**src/rtl/vme_regbank_pkg.sv**
```systemverilog
// Shared address-class decode and response codes for the VME register bank.
// Optional lock register at index NUM_REGS+NUM_STAT is enabled by VME_REGBANK_LOCK_EN.
package vme_regbank_pkg;

    typedef enum logic [1:0] {
        ADR_CTRL     = 2'd0,
        ADR_STAT     = 2'd1,
        ADR_LOCK     = 2'd2,
        ADR_UNMAPPED = 2'd3
    } adr_class_e;

    localparam logic RESP_ACK = 1'b0;
    localparam logic RESP_ERR = 1'b1;

    // Classify a word index into control, status, lock or unmapped space.
    function automatic adr_class_e decode_addr(
        input logic [31:0] k,
        input int unsigned num_regs,
        input int unsigned num_stat
    );
        adr_class_e cls;
        if (k < num_regs) begin
            cls = ADR_CTRL;
        end else if (k < num_regs + num_stat) begin
            cls = ADR_STAT;
`ifdef VME_REGBANK_LOCK_EN
        end else if (k == num_regs + num_stat) begin
            cls = ADR_LOCK;
`endif
        end else begin
            cls = ADR_UNMAPPED;
        end
        return cls;
    endfunction

endpackage

```
**src/rtl/vme_regbank_wr_pipe.sv**
```systemverilog
// Write request stage d0 plus write done/error generation and the optional lock bit.
// Lock register exists only when VME_REGBANK_LOCK_EN is defined.
module vme_regbank_wr_pipe
    import vme_regbank_pkg::*;
#(
    parameter int unsigned ADDR_W   = 18,
    parameter int unsigned REG_W    = 16,
    parameter int unsigned NUM_REGS = 4,
    parameter int unsigned NUM_STAT = 2
) (
    input  logic              clk,
    input  logic              rst_n,
    input  logic              wr_mem,
    input  logic [ADDR_W-1:0] addr,
    input  logic [REG_W-1:0]  wr_data,
    output logic              ctrl_we_c,
    output logic [ADDR_W-1:0] wr_addr_c,
    output logic [REG_W-1:0]  wr_val_c,
    output logic              lock,
    output logic              wr_done,
    output logic              wr_error
);

    logic              d0_vld;
    logic [ADDR_W-1:0] d0_addr;
    logic [REG_W-1:0]  d0_data;
    adr_class_e        d0_cls_c;
    logic              lock_we_c;
    logic              err_c;

    always_ff @(posedge clk) begin
        if (!rst_n) begin
            d0_vld  <= 1'b0;
            d0_addr <= '0;
            d0_data <= '0;
        end else begin
            d0_vld <= wr_mem;
            if (wr_mem) begin
                d0_addr <= addr;
                d0_data <= wr_data;
            end
        end
    end

    // Decode the captured request; a set lock turns control writes into errors.
    always_comb begin
        d0_cls_c  = decode_addr(32'(d0_addr), NUM_REGS, NUM_STAT);
        ctrl_we_c = 1'b0;
        lock_we_c = 1'b0;
        err_c     = RESP_ACK;
        if (d0_vld) begin
            case (d0_cls_c)
                ADR_CTRL: begin
                    if (lock) err_c = RESP_ERR;
                    else      ctrl_we_c = 1'b1;
                end
                ADR_LOCK: lock_we_c = 1'b1;
                default:  err_c = RESP_ERR;
            endcase
        end
    end

    assign wr_addr_c = d0_addr;
    assign wr_val_c  = d0_data;

    always_ff @(posedge clk) begin
        if (!rst_n) begin
            wr_done  <= 1'b0;
            wr_error <= 1'b0;
        end else begin
            wr_done  <= d0_vld;
            wr_error <= err_c;
        end
    end

`ifdef VME_REGBANK_LOCK_EN
    always_ff @(posedge clk) begin
        if (!rst_n) begin
            lock <= 1'b0;
        end else if (lock_we_c) begin
            lock <= d0_data[0];
        end
    end
`else
    logic unused_lock_we;
    assign unused_lock_we = lock_we_c;
    assign lock           = 1'b0;
`endif

endmodule

```
**src/rtl/vme_regbank_n.sv**
```systemverilog
// Parametrised VME register bank: RW control registers, RO status words, error responses.
// Define VME_REGBANK_LOCK_EN to add a write-lock register after the status words.
module vme_regbank_n
    import vme_regbank_pkg::*;
#(
    parameter int unsigned ADDR_W   = 18,
    parameter int unsigned DATA_W   = 32,
    parameter int unsigned REG_W    = 16,
    parameter int unsigned NUM_REGS = 4,
    parameter int unsigned NUM_STAT = 2,
    parameter logic [NUM_REGS*REG_W-1:0] RST_VAL = '0
) (
    input  logic                      clk,
    input  logic                      rst_n,
    input  logic [ADDR_W-1:0]         vme_addr,
    input  logic [DATA_W-1:0]         vme_wr_data,
    input  logic                      vme_rd_mem,
    input  logic                      vme_wr_mem,
    output logic [DATA_W-1:0]         vme_rd_data,
    output logic                      vme_rd_done,
    output logic                      vme_wr_done,
    output logic                      vme_rd_error,
    output logic                      vme_wr_error,
    output logic [NUM_REGS*REG_W-1:0] regs_o,
    output logic [NUM_REGS-1:0]       wr_stb_o,
    input  logic [((NUM_STAT == 0) ? 1 : NUM_STAT*REG_W)-1:0] stat_i
);

    logic              ctrl_we_c;
    logic [ADDR_W-1:0] wr_addr_c;
    logic [REG_W-1:0]  wr_val_c;
    logic              lock;
    adr_class_e        rd_cls_c;
    logic [REG_W-1:0]  rd_word_c;

    // Bits above REG_W carry no meaning for this bank.
    logic unused_wr_hi;
    assign unused_wr_hi = ^vme_wr_data;

    vme_regbank_wr_pipe #(
        .ADDR_W   (ADDR_W),
        .REG_W    (REG_W),
        .NUM_REGS (NUM_REGS),
        .NUM_STAT (NUM_STAT)
    ) u_wr_pipe (
        .clk       (clk),
        .rst_n     (rst_n),
        .wr_mem    (vme_wr_mem),
        .addr      (vme_addr),
        .wr_data   (vme_wr_data[REG_W-1:0]),
        .ctrl_we_c (ctrl_we_c),
        .wr_addr_c (wr_addr_c),
        .wr_val_c  (wr_val_c),
        .lock      (lock),
        .wr_done   (vme_wr_done),
        .wr_error  (vme_wr_error)
    );

    // Control register array with per-register write strobes.
    always_ff @(posedge clk) begin
        if (!rst_n) begin
            regs_o   <= RST_VAL;
            wr_stb_o <= '0;
        end else begin
            wr_stb_o <= '0;
            for (int i = 0; i < NUM_REGS; i++) begin
                if (ctrl_we_c && wr_addr_c == ADDR_W'(i)) begin
                    regs_o[i*REG_W +: REG_W] <= wr_val_c;
                    wr_stb_o[i]              <= 1'b1;
                end
            end
        end
    end

    always_comb begin
        rd_cls_c  = decode_addr(32'(vme_addr), NUM_REGS, NUM_STAT);
        rd_word_c = '0;
        case (rd_cls_c)
            ADR_CTRL: begin
                for (int i = 0; i < NUM_REGS; i++) begin
                    if (vme_addr == ADDR_W'(i)) rd_word_c = regs_o[i*REG_W +: REG_W];
                end
            end
            ADR_STAT: begin
                for (int j = 0; j < NUM_STAT; j++) begin
                    if (vme_addr == ADDR_W'(NUM_REGS + j)) rd_word_c = stat_i[j*REG_W +: REG_W];
                end
            end
            ADR_LOCK: rd_word_c = REG_W'(lock);
            default:  rd_word_c = '0;
        endcase
    end

    // Read data holds between acknowledges.
    always_ff @(posedge clk) begin
        if (!rst_n) begin
            vme_rd_data  <= '0;
            vme_rd_done  <= 1'b0;
            vme_rd_error <= 1'b0;
        end else begin
            vme_rd_done  <= vme_rd_mem;
            vme_rd_error <= vme_rd_mem && (rd_cls_c == ADR_UNMAPPED);
            if (vme_rd_mem) vme_rd_data <= DATA_W'(rd_word_c);
        end
    end

endmodule

```
**config.mk**
```make
export PLATFORM = asap7
export DESIGN_NAME = vme_regbank_n
export DESIGN_NICKNAME = d
export VERILOG_FILES = /design/src/rtl/vme_regbank_pkg.sv /design/src/rtl/vme_regbank_wr_pipe.sv /design/src/rtl/vme_regbank_n.sv
export SDC_FILE = /design/constraint.sdc
export NUM_CORES = 1
export LEC_CHECK = 0
export ABC_AREA = 1
export BUFFER_PORTS_ARGS = -buffer_cell BUFx2_ASAP7_75t_R
export CAP_MARGIN = 10
export CORE_MARGIN = 1
export CORE_UTILIZATION = 40
export CORNER = WC
export CTS_CLUSTER_SIZE = 20
export DETAILED_ROUTE_END_ITERATION = 7
export PLACE_DENSITY = 0.72
export SYNTH_ARGS = -nofsm -noshare
export SYNTH_HDL_FRONTEND = slang
export SYNTH_SLANG_ARGS = --single-unit
```
**constraint.sdc**
```tcl
# times in ps, capacitances in fF
create_clock -name clk -period 540 [get_ports clk]
set_input_delay 108 -clock clk [delete_from_list [all_inputs] [get_ports clk]]
set_output_delay 108 -clock clk [all_outputs]
set_load 5 [all_outputs]
```
==> results.sh, run 1 <==
export IMPL_vias=6831
export IMPL_cts_root_buffer="BUFx4"
export IMPL_yosysUniqueCellTypes=28
export IMPL_fp_coreArea_um2=249.5
export IMPL_clk_path_buf_depth=2
export IMPL_worstReg2RegEnd="regs_o[41]"
export IMPL_post_cts_resized=0
export IMPL_crit_fanout=14
export IMPL_use_m2_pct=21.00
export IMPL_wl_per_cell_um=2.022
export IMPL_hold_class="input pin to flop"
export IMPL_reg2reg_from="u_wr_pipe.wr_addr_c[16]"
export IMPL_setup_viol=0
export IMPL_tns_ps=0
export IMPL_power_density_nw_per_um2=4626
export IMPL_fin_area_um2=119.0
export IMPL_crit_path_start_kind="flop"
export IMPL_m4_usage_pct=2.925
export IMPL_switching_share_pct=23.19
export IMPL_grt_pass1_wl_um=3367
export IMPL_drcViolationCount=0
export IMPL_netlist_area_um2=102.2
export IMPL_initialDrtViolationCount=72
export IMPL_final_layout_size_suffix_gt1_share_pct=37.90
export IMPL_grt_pass1_vias=6421
export IMPL_p_int_mw=0.4212
export IMPL_ys_seq_elements=123
export IMPL_fp_dieW_um=17.98
export IMPL_reg2reg_slack_ps=83
export IMPL_fin_crit_ps=456.6
export IMPL_ctsHtreeMaxLevel=4
export IMPL_post_cts_setup_buffer_count=0
export IMPL_fill_cells=1338
export IMPL_busiest_layer="M2"
export IMPL_crit_path_max_incr_delay_ps=95
export IMPL_clock_fmax_mhz=2190
export IMPL_drtAntennaViolNets=0
export IMPL_clock_latency_ps=122
export IMPL_ys_seq_area_share_pct=35.09
export IMPL_die_area_um2=323.4
export IMPL_final_cell_mix="BUFx2, DFFHQNx1, INVx1, OAI21x1, AOI21x1"
export IMPL_slew_limit_headroom_pct=34.41
export IMPL_fin_crit_sh_pct=84.56
export IMPL_yosysWarnings=1
export IMPL_port_buffers=157
export IMPL_max_cap_violations=0
export IMPL_final_hold_violation_count=0
export IMPL_crit_type="flop to flop"
export IMPL_m3_usage_pct=14.32
export IMPL_grt_total_usage_pct=8.214
export IMPL_placed_cell_area_um2=112.8
export IMPL_overflow=0
export IMPL_cp_top_family="simple AND/OR/NAND/NOR gates"
export IMPL_worstMarginPinSlew_ps=209.9
export IMPL_path_clk_slew_ps=22
export IMPL_cpMostUsedCell="NAND2x2"
export IMPL_max_vdd_ir_drop_mv=1.978
export IMPL_initial_core_util_pct=40.97
export IMPL_first_pass_iters=4
export IMPL_die_y_um=17.98
export IMPL_leakagePower_nw=1582
export IMPL_num_rows=58
export IMPL_syn_area_per_cell_um2=0.1281
export IMPL_place_congestion=0.5405
export IMPL_clock_sinks=123
export IMPL_required_ps=638
export IMPL_path_buf_inv=1
export IMPL_clkPwrFrac_pct=48.6
export IMPL_diodes=0
export IMPL_critPathCapture="regs_o[41]"
export IMPL_pwr_share_comb_pct=11.0
export IMPL_final_common_cell="BUFx2"
export IMPL_switchingPower_mw=0.1276
export IMPL_cp_end_kind="flop"
export IMPL_critPathArrivalTime_ps=554
export IMPL_io_pins=190
export IMPL_rsz0062_at_grt="no"
export IMPL_status="completed"
export IMPL_postCtsHoldBufs=0
export IMPL_grt_max_degree=44
export IMPL_viasPerCell=6.457
export IMPL_area_growth_pct=16.41
export IMPL_cp_cell_sequence="NAND2x2 -> NOR2x1 -> NAND2x2 -> NOR3x2 -> AND2x2 -> NAND2x2 -> BUFx6f -> OAI21x1 -> NOR2x2"
export IMPL_cts_tree="built"
export IMPL_finalClockSkew_ps=7.978
export IMPL_crit_path_top_delay_cell="DFFHQNx1"
export IMPL_wirelength_um=2139
export IMPL_startpoint="u_wr_pipe.wr_addr_c[16]"
export IMPL_dpl_hpwl_um=1697
export IMPL_synthCells=798
export IMPL_path_depth=9
export IMPL_reg2reg_depth=9
export IMPL_cts_made_buffers=17
export IMPL_p_seq_share_pct=40.4
export IMPL_nets=1016
export IMPL_drv_slew=0
-- cells in the mapped netlist, drive strengths merged --
cell type | n | share of area, %
NOR2 | 66 | 7.5
BUF | 77 | 6.6
OA211 | 14 | 1.6
DFFHQN | 123 | 35
AND3 | 12 | 1.0
AO21 | 23 | 2.0
TIELO | 1 | 0.043
NOR3 | 4 | 0.88
NAND2 | 66 | 6.3
INV | 118 | 5.1
OA21 | 38 | 3.8
AOI21 | 82 | 9.4
OR4 | 1 | 0.10
NAND3 | 19 | 3.4
AND2 | 44 | 4.7
OAI21 | 110 | 13
-- per-layer routing --
layer | vias to the layer above | wire (µm)
M5 | 0 | 72
M4 | 88 | 202
M3 | 303 | 917
M6 | 0 | 0
M2 | 3671 | 946
M1 | 2769 | -
M7 | - | 0
-- per-stage QoR --
| stage | instances | power [mW] | hold slack, ps | worst slack [ps] | utilization, % |
|---|---|---|---|---|---|
| floorplan | 813 | 0.2785 | 75.75 | 143.6 | - |
| global placement | 1027 | 0.2893 | 77.96 | 43.11 | 45.22 |
| detailed placement | 1027 | 0.2897 | 78.60 | 38.49 | 45.22 |
| CTS | 1058 | 0.5537 | 18.26 | 81.52 | 47.69 |
| global route | 1058 | 0.5645 | 13.26 | 63.92 | 47.69 |
| finish | 1058 | 0.5504 | 21.15 | 83.38 | 47.69 |
-- cell type report --
type | instances | area [µm²] | area share (%)
Multi-Input combinational cell | 479 | 54.33 | 45.66
Sequential cell | 123 | 35.87 | 30.15
Timing Repair Buffer | 175 | 13.28 | 11.16
Clock buffer | 27 | 5.803 | 4.877
Inverter | 118 | 5.249 | 4.412
Tap cell | 116 | 3.383 | 2.843
Tie cell | 16 | 0.6998 | 0.5882
Clock inverter | 4 | 0.3645 | 0.3064
-- registers in the layout, indices dropped and copies added, names as in the netlist, 4 cells and up --
register,count
regs_o,64
u_wr_pipe.wr_val_c,16
wr_stb_o,4
u_wr_pipe.wr_addr_c,18
vme_rd_data,16
-- cells by family (layout without fill, tap and decap cells) --
family                 count (synthesis)  count (layout)  share of synthesized area (%)
buffers and inverters                195             324                          11.71
DFF                                  123             123                          35.09
other                                  1              16                        0.04280
AOI/OAI and AO/OA                    267             267                          29.27
and+or+nand+nor                      212             212                          23.88
-- power groups by stage --
stage               registers, mW  logic, mW  clock network, mW
CTS                         0.222     0.0607              0.270
finish                      0.222     0.0604              0.267
global placement            0.229     0.0602                  0
global route                0.223     0.0637              0.278
floorplan                   0.229     0.0496                  0
detailed placement          0.229     0.0605                  0
-- worst min path at each step --
| stage | startpoint | to | slack (ps) | depth (start not counted) |
|---|---|---|---|---|
| 3_5_place_dp | regs_o[30] | regs_o[30] | 79 | 1 |
| 4_1_cts | vme_wr_data[8] | u_wr_pipe.wr_val_c[8] | 18 | 2 |
| 5_1_grt | vme_wr_data[8] | u_wr_pipe.wr_val_c[8] | 13 | 2 |
| 3_3_place_gp | regs_o[29] | regs_o[29] | 78 | 1 |
| 2_1_floorplan | regs_o[29] | regs_o[29] | 76 | 1 |
| 6_report | vme_wr_data[8] | u_wr_pipe.wr_val_c[8] | 21 | 2 |
Power figures use the tool's default switching activity.
==> inputs of run 2 (changes only) <==
--- a/config.mk
+++ b/config.mk
@@ -13,7 +13,7 @@
 export CORNER = WC
 export CTS_CLUSTER_SIZE = 20
 export DETAILED_ROUTE_END_ITERATION = 7
-export PLACE_DENSITY = 0.72
+export PLACE_DENSITY = 0.74
 export SYNTH_ARGS = -nofsm -noshare
 export SYNTH_HDL_FRONTEND = slang
 export SYNTH_SLANG_ARGS = --single-unit
==> constraint.sdc (replaced) <==
# times in ps, capacitances in fF
create_clock -name clk -period 380 [get_ports clk]
set_input_delay 76 -clock clk [delete_from_list [all_inputs] [get_ports clk]]
set_output_delay 76 -clock clk [all_outputs]
set_load 5 [all_outputs]
==> run 2 against run 1 <==
The run now ends with negative setup slack unresolved. Critical path type unchanged. Non-clock buffer count increased by 117. Flip-flop and latch count unchanged. Worst setup slack got worse by 99 ps. Via count increased by 8.4%.
==> results.sh, run 2 (synthesis results as in run 1) <==
export IMPL_hold_class="input pin to flop"
export IMPL_fill_cells=1285
export IMPL_reg2reg_from="u_wr_pipe.wr_addr_c[17]"
export IMPL_clk_path_buf_depth=2
export IMPL_dpl_hpwl_um=1743
export IMPL_grt_pass1_vias=6868
export IMPL_hold_end="regs_o[3]"
export IMPL_status="complete, but fails checks"
export IMPL_cts_made_buffers=17
export IMPL_finalClockSkew_ps=7.755
export IMPL_grt_total_usage_pct=8.368
export IMPL_clock_fmax_mhz=2530
export IMPL_m3_usage_pct=15.28
export IMPL_switchingPower_mw=0.1774
export IMPL_stdcell_count=1173
export IMPL_clock_sinks=123
export IMPL_grt_max_degree=34
export IMPL_grt_pass1_wl_um=3453
export IMPL_reg2reg_slack_ps=-15
export IMPL_regMostFlops="regs_o"
export IMPL_largest_reg_flops=64
export IMPL_port_buffers=157
export IMPL_crit_path_start_kind="flop"
export IMPL_leakagePower_nw=1813
export IMPL_viasPerCell=6.312
export IMPL_dp_cells=1088
export IMPL_fp_dieW_um=17.98
export IMPL_diodes=0
export IMPL_busiest_layer="M2"
export IMPL_crit_fanout=13
export IMPL_cp_end_kind="flop"
export IMPL_num_rows=58
export IMPL_crit_path_max_incr_delay_ps=93
export IMPL_crit_type="flop to flop"
export IMPL_drv_slew=0
export IMPL_failed_checks="negative setup slack"
export IMPL_first_pass_iters=4
export IMPL_fin_crit_ps=395.2
export IMPL_io_pins=190
export IMPL_whs_path_depth=3
export IMPL_nets=1133
export IMPL_slew_limit_headroom_pct=44.64
export IMPL_pwr_share_comb_pct=12.9
export IMPL_clock_latency_ps=122
export IMPL_initial_core_util_pct=40.97
export IMPL_ctsHtreeMaxLevel=4
export IMPL_drtAntennaViolNets=0
export IMPL_die_y_um=17.98
export IMPL_final_hold_violation_count=0
export IMPL_use_m2_pct=20.70
export IMPL_fin_crit_sh_pct=104.0
export IMPL_worstMarginPinSlew_ps=177.1
export IMPL_overflow=0
export IMPL_rsz0062_at_grt="yes"
export IMPL_critPathArrivalTime_ps=492
export IMPL_cp_cell_sequence="NAND2x2 -> NOR2x1 -> NAND2x2 -> NOR3x2 -> BUFx6f -> NAND3x2 -> BUFx6f -> OAI21x1 -> AOI21x1"
export IMPL_setup_viol=64
export IMPL_power_density_nw_per_um2=5770
export IMPL_fp_coreArea_um2=249.5
export IMPL_pre_cts_slack_ps=-37.59
export IMPL_final_layout_size_suffix_gt1_share_pct=44.75
export IMPL_required_ps=477
export IMPL_crit_path_top_delay_cell="DFFHQNx1"
export IMPL_max_cap_violations=0
export IMPL_startpoint="u_wr_pipe.wr_addr_c[17]"
export IMPL_worstReg2RegEnd="regs_o[58]"
export IMPL_cts_tree="built"
export IMPL_reg2reg_depth=9
export IMPL_max_vdd_ir_drop_mv=2.539
export IMPL_path_clk_slew_ps=21
export IMPL_final_common_cell="BUFx2"
export IMPL_p_seq_share_pct=42.5
export IMPL_cts_root_buffer="BUFx4"
export IMPL_final_cell_mix="BUFx2, DFFHQNx1, INVx1, OAI21x1, AOI21x1"
export IMPL_vias=7404
export IMPL_area_growth_pct=25.88
export IMPL_m4_usage_pct=2.889
export IMPL_tns_ps=-645.6
export IMPL_worst_slack_ps=-15.23
export IMPL_final_core_util_pct=51.57
export IMPL_wl_per_cell_um=1.899
export IMPL_drcViolationCount=0
export IMPL_initialDrtViolationCount=90
export IMPL_switching_share_pct=23.90
export IMPL_clkPwrFrac_pct=44.6
export IMPL_wirelength_um=2228
export IMPL_holdCritStartpoint="rst_n"
export IMPL_timing_hold_ws_ps=6.783
export IMPL_place_congestion=0.5445
export IMPL_die_area_um2=323.4
export IMPL_p_int_mw=0.5631
[run 2: cell count changes in the layout (fill, tap and decap cells not counted)]
cell,previous run,this run
INVx5,1,0
AND2x4,16,17
BUFx6f,4,22
BUFx2,162,255
BUFx12f,0,3
NOR2x2,33,34
AND2x2,28,27
BUFx24,3,1
BUFx3,7,11
NOR2x1,33,32
[run 2: worst max-delay path by stage]
stage	end	slack, ps	depth (start not counted)
after CTS	regs_o[58]	-13	9
after detailed placement	vme_rd_data[9]	-38	9
after global routing	regs_o[59]	-30	9
after floorplan	regs_o[35]	-9	9
final	regs_o[58]	-15	9
after global placement	vme_rd_data[9]	-33	9
[run 2: per-stage QoR]
stage | power, mW | cell area (µm²)
after floorplan | 0.3952 | 102.9
after global placement | 0.4156 | 118.1
after detailed placement | 0.4163 | 118.1
after CTS | 0.7446 | 125.8
after global routing | 0.7597 | 128.7
final | 0.7423 | 128.7
[run 2: cell type report]
class                           count  area, µm²  area share, %
Timing Repair Buffer              292      23.79          18.50
Inverter                          118      5.249          4.080
Multi-Input combinational cell    479      54.44          42.32
Clock inverter                      3     0.2624         0.2040
Sequential cell                   123      35.87          27.88
Clock buffer                       26      4.957          3.853
Tie cell                           16     0.6998         0.5440
Tap cell                          116      3.383          2.629
[run 2: power groups by stage]
| stage | registers, mW | clock network [mW] | logic [mW] |
|---|---|---|---|
| after floorplan | 0.325 | 0 | 0.0701 |
| after global placement | 0.325 | 0 | 0.0908 |
| after detailed placement | 0.325 | 0 | 0.0914 |
| after CTS | 0.316 | 0.334 | 0.0948 |
| after global routing | 0.316 | 0.344 | 0.100 |
| final | 0.316 | 0.331 | 0.0955 |
[run 2: layer usage]
metal | wire length [µm] | up-vias
M1 | - | 3002
M2 | 941 | 3950
M3 | 1008 | 358
M4 | 208 | 94
M5 | 69 | 0
M6 | 0 | 0
M7 | 0 | -
[run 2: repair_timing]
item                                    4_1_cts  5_1_grt
setup buffers                                 8       19
hold buffers                                 17        5
pin swaps                                     7       16
hold endpoints to repair                     17        5
cloned                                        2        5
resized for setup                            11       22
endpoints found under the setup margin       61       76
[run 2: critical path, delay by kind of cell, from the launching register on]
kind / cells / cell delay, ps
AO/OA/AOI/OAI: 2 / 45
flip-flops: 1 / 93
buffers and inverters: 2 / 85
AND/OR/NAND/NOR: 5 / 142
==> inputs of run 3 (changes only) <==
--- a/config.mk
+++ b/config.mk
@@ -8,12 +8,14 @@
 export ABC_AREA = 1
 export BUFFER_PORTS_ARGS = -buffer_cell BUFx2_ASAP7_75t_R
 export CAP_MARGIN = 10
+export CELL_PAD_IN_SITES_DETAIL_PLACEMENT = 1
+export CELL_PAD_IN_SITES_GLOBAL_PLACEMENT = 2
 export CORE_MARGIN = 1
-export CORE_UTILIZATION = 40
+export CORE_UTILIZATION = 31
 export CORNER = WC
 export CTS_CLUSTER_SIZE = 20
 export DETAILED_ROUTE_END_ITERATION = 7
-export PLACE_DENSITY = 0.74
+export PLACE_DENSITY = 0.86
 export SYNTH_ARGS = -nofsm -noshare
 export SYNTH_HDL_FRONTEND = slang
 export SYNTH_SLANG_ARGS = --single-unit
==> run 3 against run 2 <==
Clock power fell by 3%. Utilization decreased by 10 points. Flip-flop and latch count did not move. Power is 1.1% lower. Wire length up 15%. Design area rose by 3.4%. Clock skew rose by 0.26 ps. Sequential power is essentially flat. The run still ends with negative setup slack unresolved.
==> results.sh, run 3 (synthesis results as in run 1) <==
export IMPL_diodes=0
export IMPL_fin_crit_ps=392.3
export IMPL_max_vdd_ir_drop_mv=2.087
export IMPL_setup_viol=59
export IMPL_rsz0062_at_grt="yes"
export IMPL_num_rows=66
export IMPL_required_ps=481
export IMPL_vias=7632
export IMPL_leakagePower_nw=1910
export IMPL_final_hold_violation_count=0
export IMPL_worst_slack_ps=-12.29
export IMPL_slew_limit_headroom_pct=48.15
export IMPL_cts_tree="built"
export IMPL_die_y_um=20.16
export IMPL_nets=1180
export IMPL_pwr_share_comb_pct=13.4
export IMPL_clock_sinks=123
export IMPL_switching_share_pct=24.73
export IMPL_wl_m2_um=1066
export IMPL_stdcell_count=1236
export IMPL_status="complete, but fails checks"
export IMPL_final_common_cell="BUFx2"
export IMPL_wirelength_um=2558
export IMPL_initialDrtViolationCount=56
export IMPL_grt_total_usage_pct=7.625
export IMPL_largest_reg_flops=64
export IMPL_failed_checks="negative setup slack"
export IMPL_worstMarginPinSlew_ps=165.9
export IMPL_final_cell_mix="BUFx2, DFFHQNx1, INVx1, OAI21x1, AOI21x1"
export IMPL_port_buffers=157
export IMPL_area_growth_pct=30.21
export IMPL_viasPerCell=6.175
export IMPL_cp_end_kind="flop"
export IMPL_overflow=0
export IMPL_dpl_hpwl_um=2004
export IMPL_fp_coreArea_um2=322.4
export IMPL_cts_root_buffer="BUFx4"
export IMPL_critPathArrivalTime_ps=493
export IMPL_path_clk_slew_ps=22
export IMPL_final_layout_size_suffix_gt1_share_pct=47.19
export IMPL_first_pass_iters=3
export IMPL_die_area_um2=406.3
export IMPL_multi_input_area_um2=54.44
export IMPL_finalClockSkew_ps=8.011
export IMPL_p_seq_share_pct=43.0
export IMPL_tns_ps=-431.3
export IMPL_drcViolationCount=0
export IMPL_m4_wirelength_um=201
export IMPL_place_congestion=0.5630
export IMPL_regMostFlops="regs_o"
export IMPL_crit_fanout=11
export IMPL_cts_made_buffers=17
export IMPL_fin_crit_sh_pct=103.2
export IMPL_fill_cells=2059
export IMPL_drtAntennaViolNets=0
export IMPL_regArea_um2=35.87
export IMPL_crit_type="flop to flop"
export IMPL_timing_hold_ws_ps=14.36
export IMPL_drv_slew=0
export IMPL_dr_wl_m3_um=1182
export IMPL_ctsHtreeMaxLevel=4
export IMPL_clock_latency_ps=124
export IMPL_power_density_nw_per_um2=5517
export IMPL_highest_signal_layer="M5"
export IMPL_wl_per_cell_um=2.070
export IMPL_initial_core_util_pct=31.71
export IMPL_max_cap_violations=0
export IMPL_switchingPower_mw=0.1815
export IMPL_grt_pass1_wl_um=3850
export IMPL_grt_pass1_vias=7258
export IMPL_clkPwrFrac_pct=43.6
export IMPL_fp_dieW_um=20.16
export IMPL_crit_path_start_kind="flop"
export IMPL_clock_fmax_mhz=2549
export IMPL_io_pins=190
export IMPL_dp_cells=1109
export IMPL_fin_total_pwr_mw=0.7342
export IMPL_hold_class="input pin to flop"
export IMPL_clk_path_buf_depth=2
export IMPL_p_int_mw=0.5507
export IMPL_grt_max_degree=28
-- run 3: changes by cell type in the layout (fill, tap and decap cells not counted), moves of 3 or more --
| cell | previous run | this run |
|---|---|---|
| BUFx6f | 22 | 30 |
| BUFx3 | 11 | 20 |
| BUFx4f | 2 | 7 |
| BUFx2 | 255 | 282 |
| BUFx10 | 20 | 17 |
-- run 3: power by group through the flow --
stage          combinational, mW  sequential (mW)  clock, mW
2_1_floorplan             0.0701            0.325          0
3_3_place_gp              0.0929            0.325          0
3_5_place_dp              0.0938            0.325          0
4_1_cts                   0.0973            0.316      0.324
5_1_grt                    0.104            0.316      0.335
6_report                  0.0987            0.315      0.320
-- run 3: path summary, 6_finish.rpt --
kind                                start                      to  slack, ps  cells past startpoint
setup / recovery  u_wr_pipe.wr_addr_c[17]              regs_o[33]        -12                      9
hold / removal            vme_wr_data[10]  u_wr_pipe.wr_val_c[10]         14                      3
setup reg to reg  u_wr_pipe.wr_addr_c[17]              regs_o[33]        -12                      9
hold reg to reg                regs_o[30]              regs_o[30]         78                      1
-- run 3: stage by stage --
stage	utilization (%)	worst slack, ps	instance area [µm²]
2_1_floorplan	-	-9.218	102.9
3_3_place_gp	37.17	-26.59	119.8
3_5_place_dp	37.17	-29.86	119.8
4_1_cts	39.77	-11.75	128.2
5_1_grt	41.28	-29.43	133.1
6_report	41.28	-12.29	133.1
-- run 3: final cells by class --
class                      count  area share (%)
clock buffer                  25           3.506
multi-input combinational    479           40.91
tap                          132           2.892
clock inverter                 4          0.2410
timing repair buffer         339           21.02
inverter                     118           3.955
tie                           16          0.5259
sequential                   123           26.95
-- run 3: routing by layer --
layer | vias up | track usage, %
M4 | 105 | 2.924
M2 | 4096 | 17.28
M5 | 0 | 2.701
M3 | 336 | 14.47
M7 | - | 0
M6 | 0 | 0
M1 | 3095 | -
-- run 3: timing repair --
action	4_1_cts	5_1_grt
resized for setup	11	21
setup endpoints to repair	59	103
gates cloned	0	4
setup buffers	20	43
hold buffers	19	12
hold endpoints to repair	19	12
pin swaps	0	2
-- run 3: worst max-delay path, stage by stage, from the launching register on --
cell	delay (ps)
DFFHQNx1	92
NAND2x2	31
NOR2x1	26
NAND2x2	27
NOR3x2	29
AND2x4	39
NAND2x2	32
BUFx6f	48
OAI21x1	24
NOR2x2	19
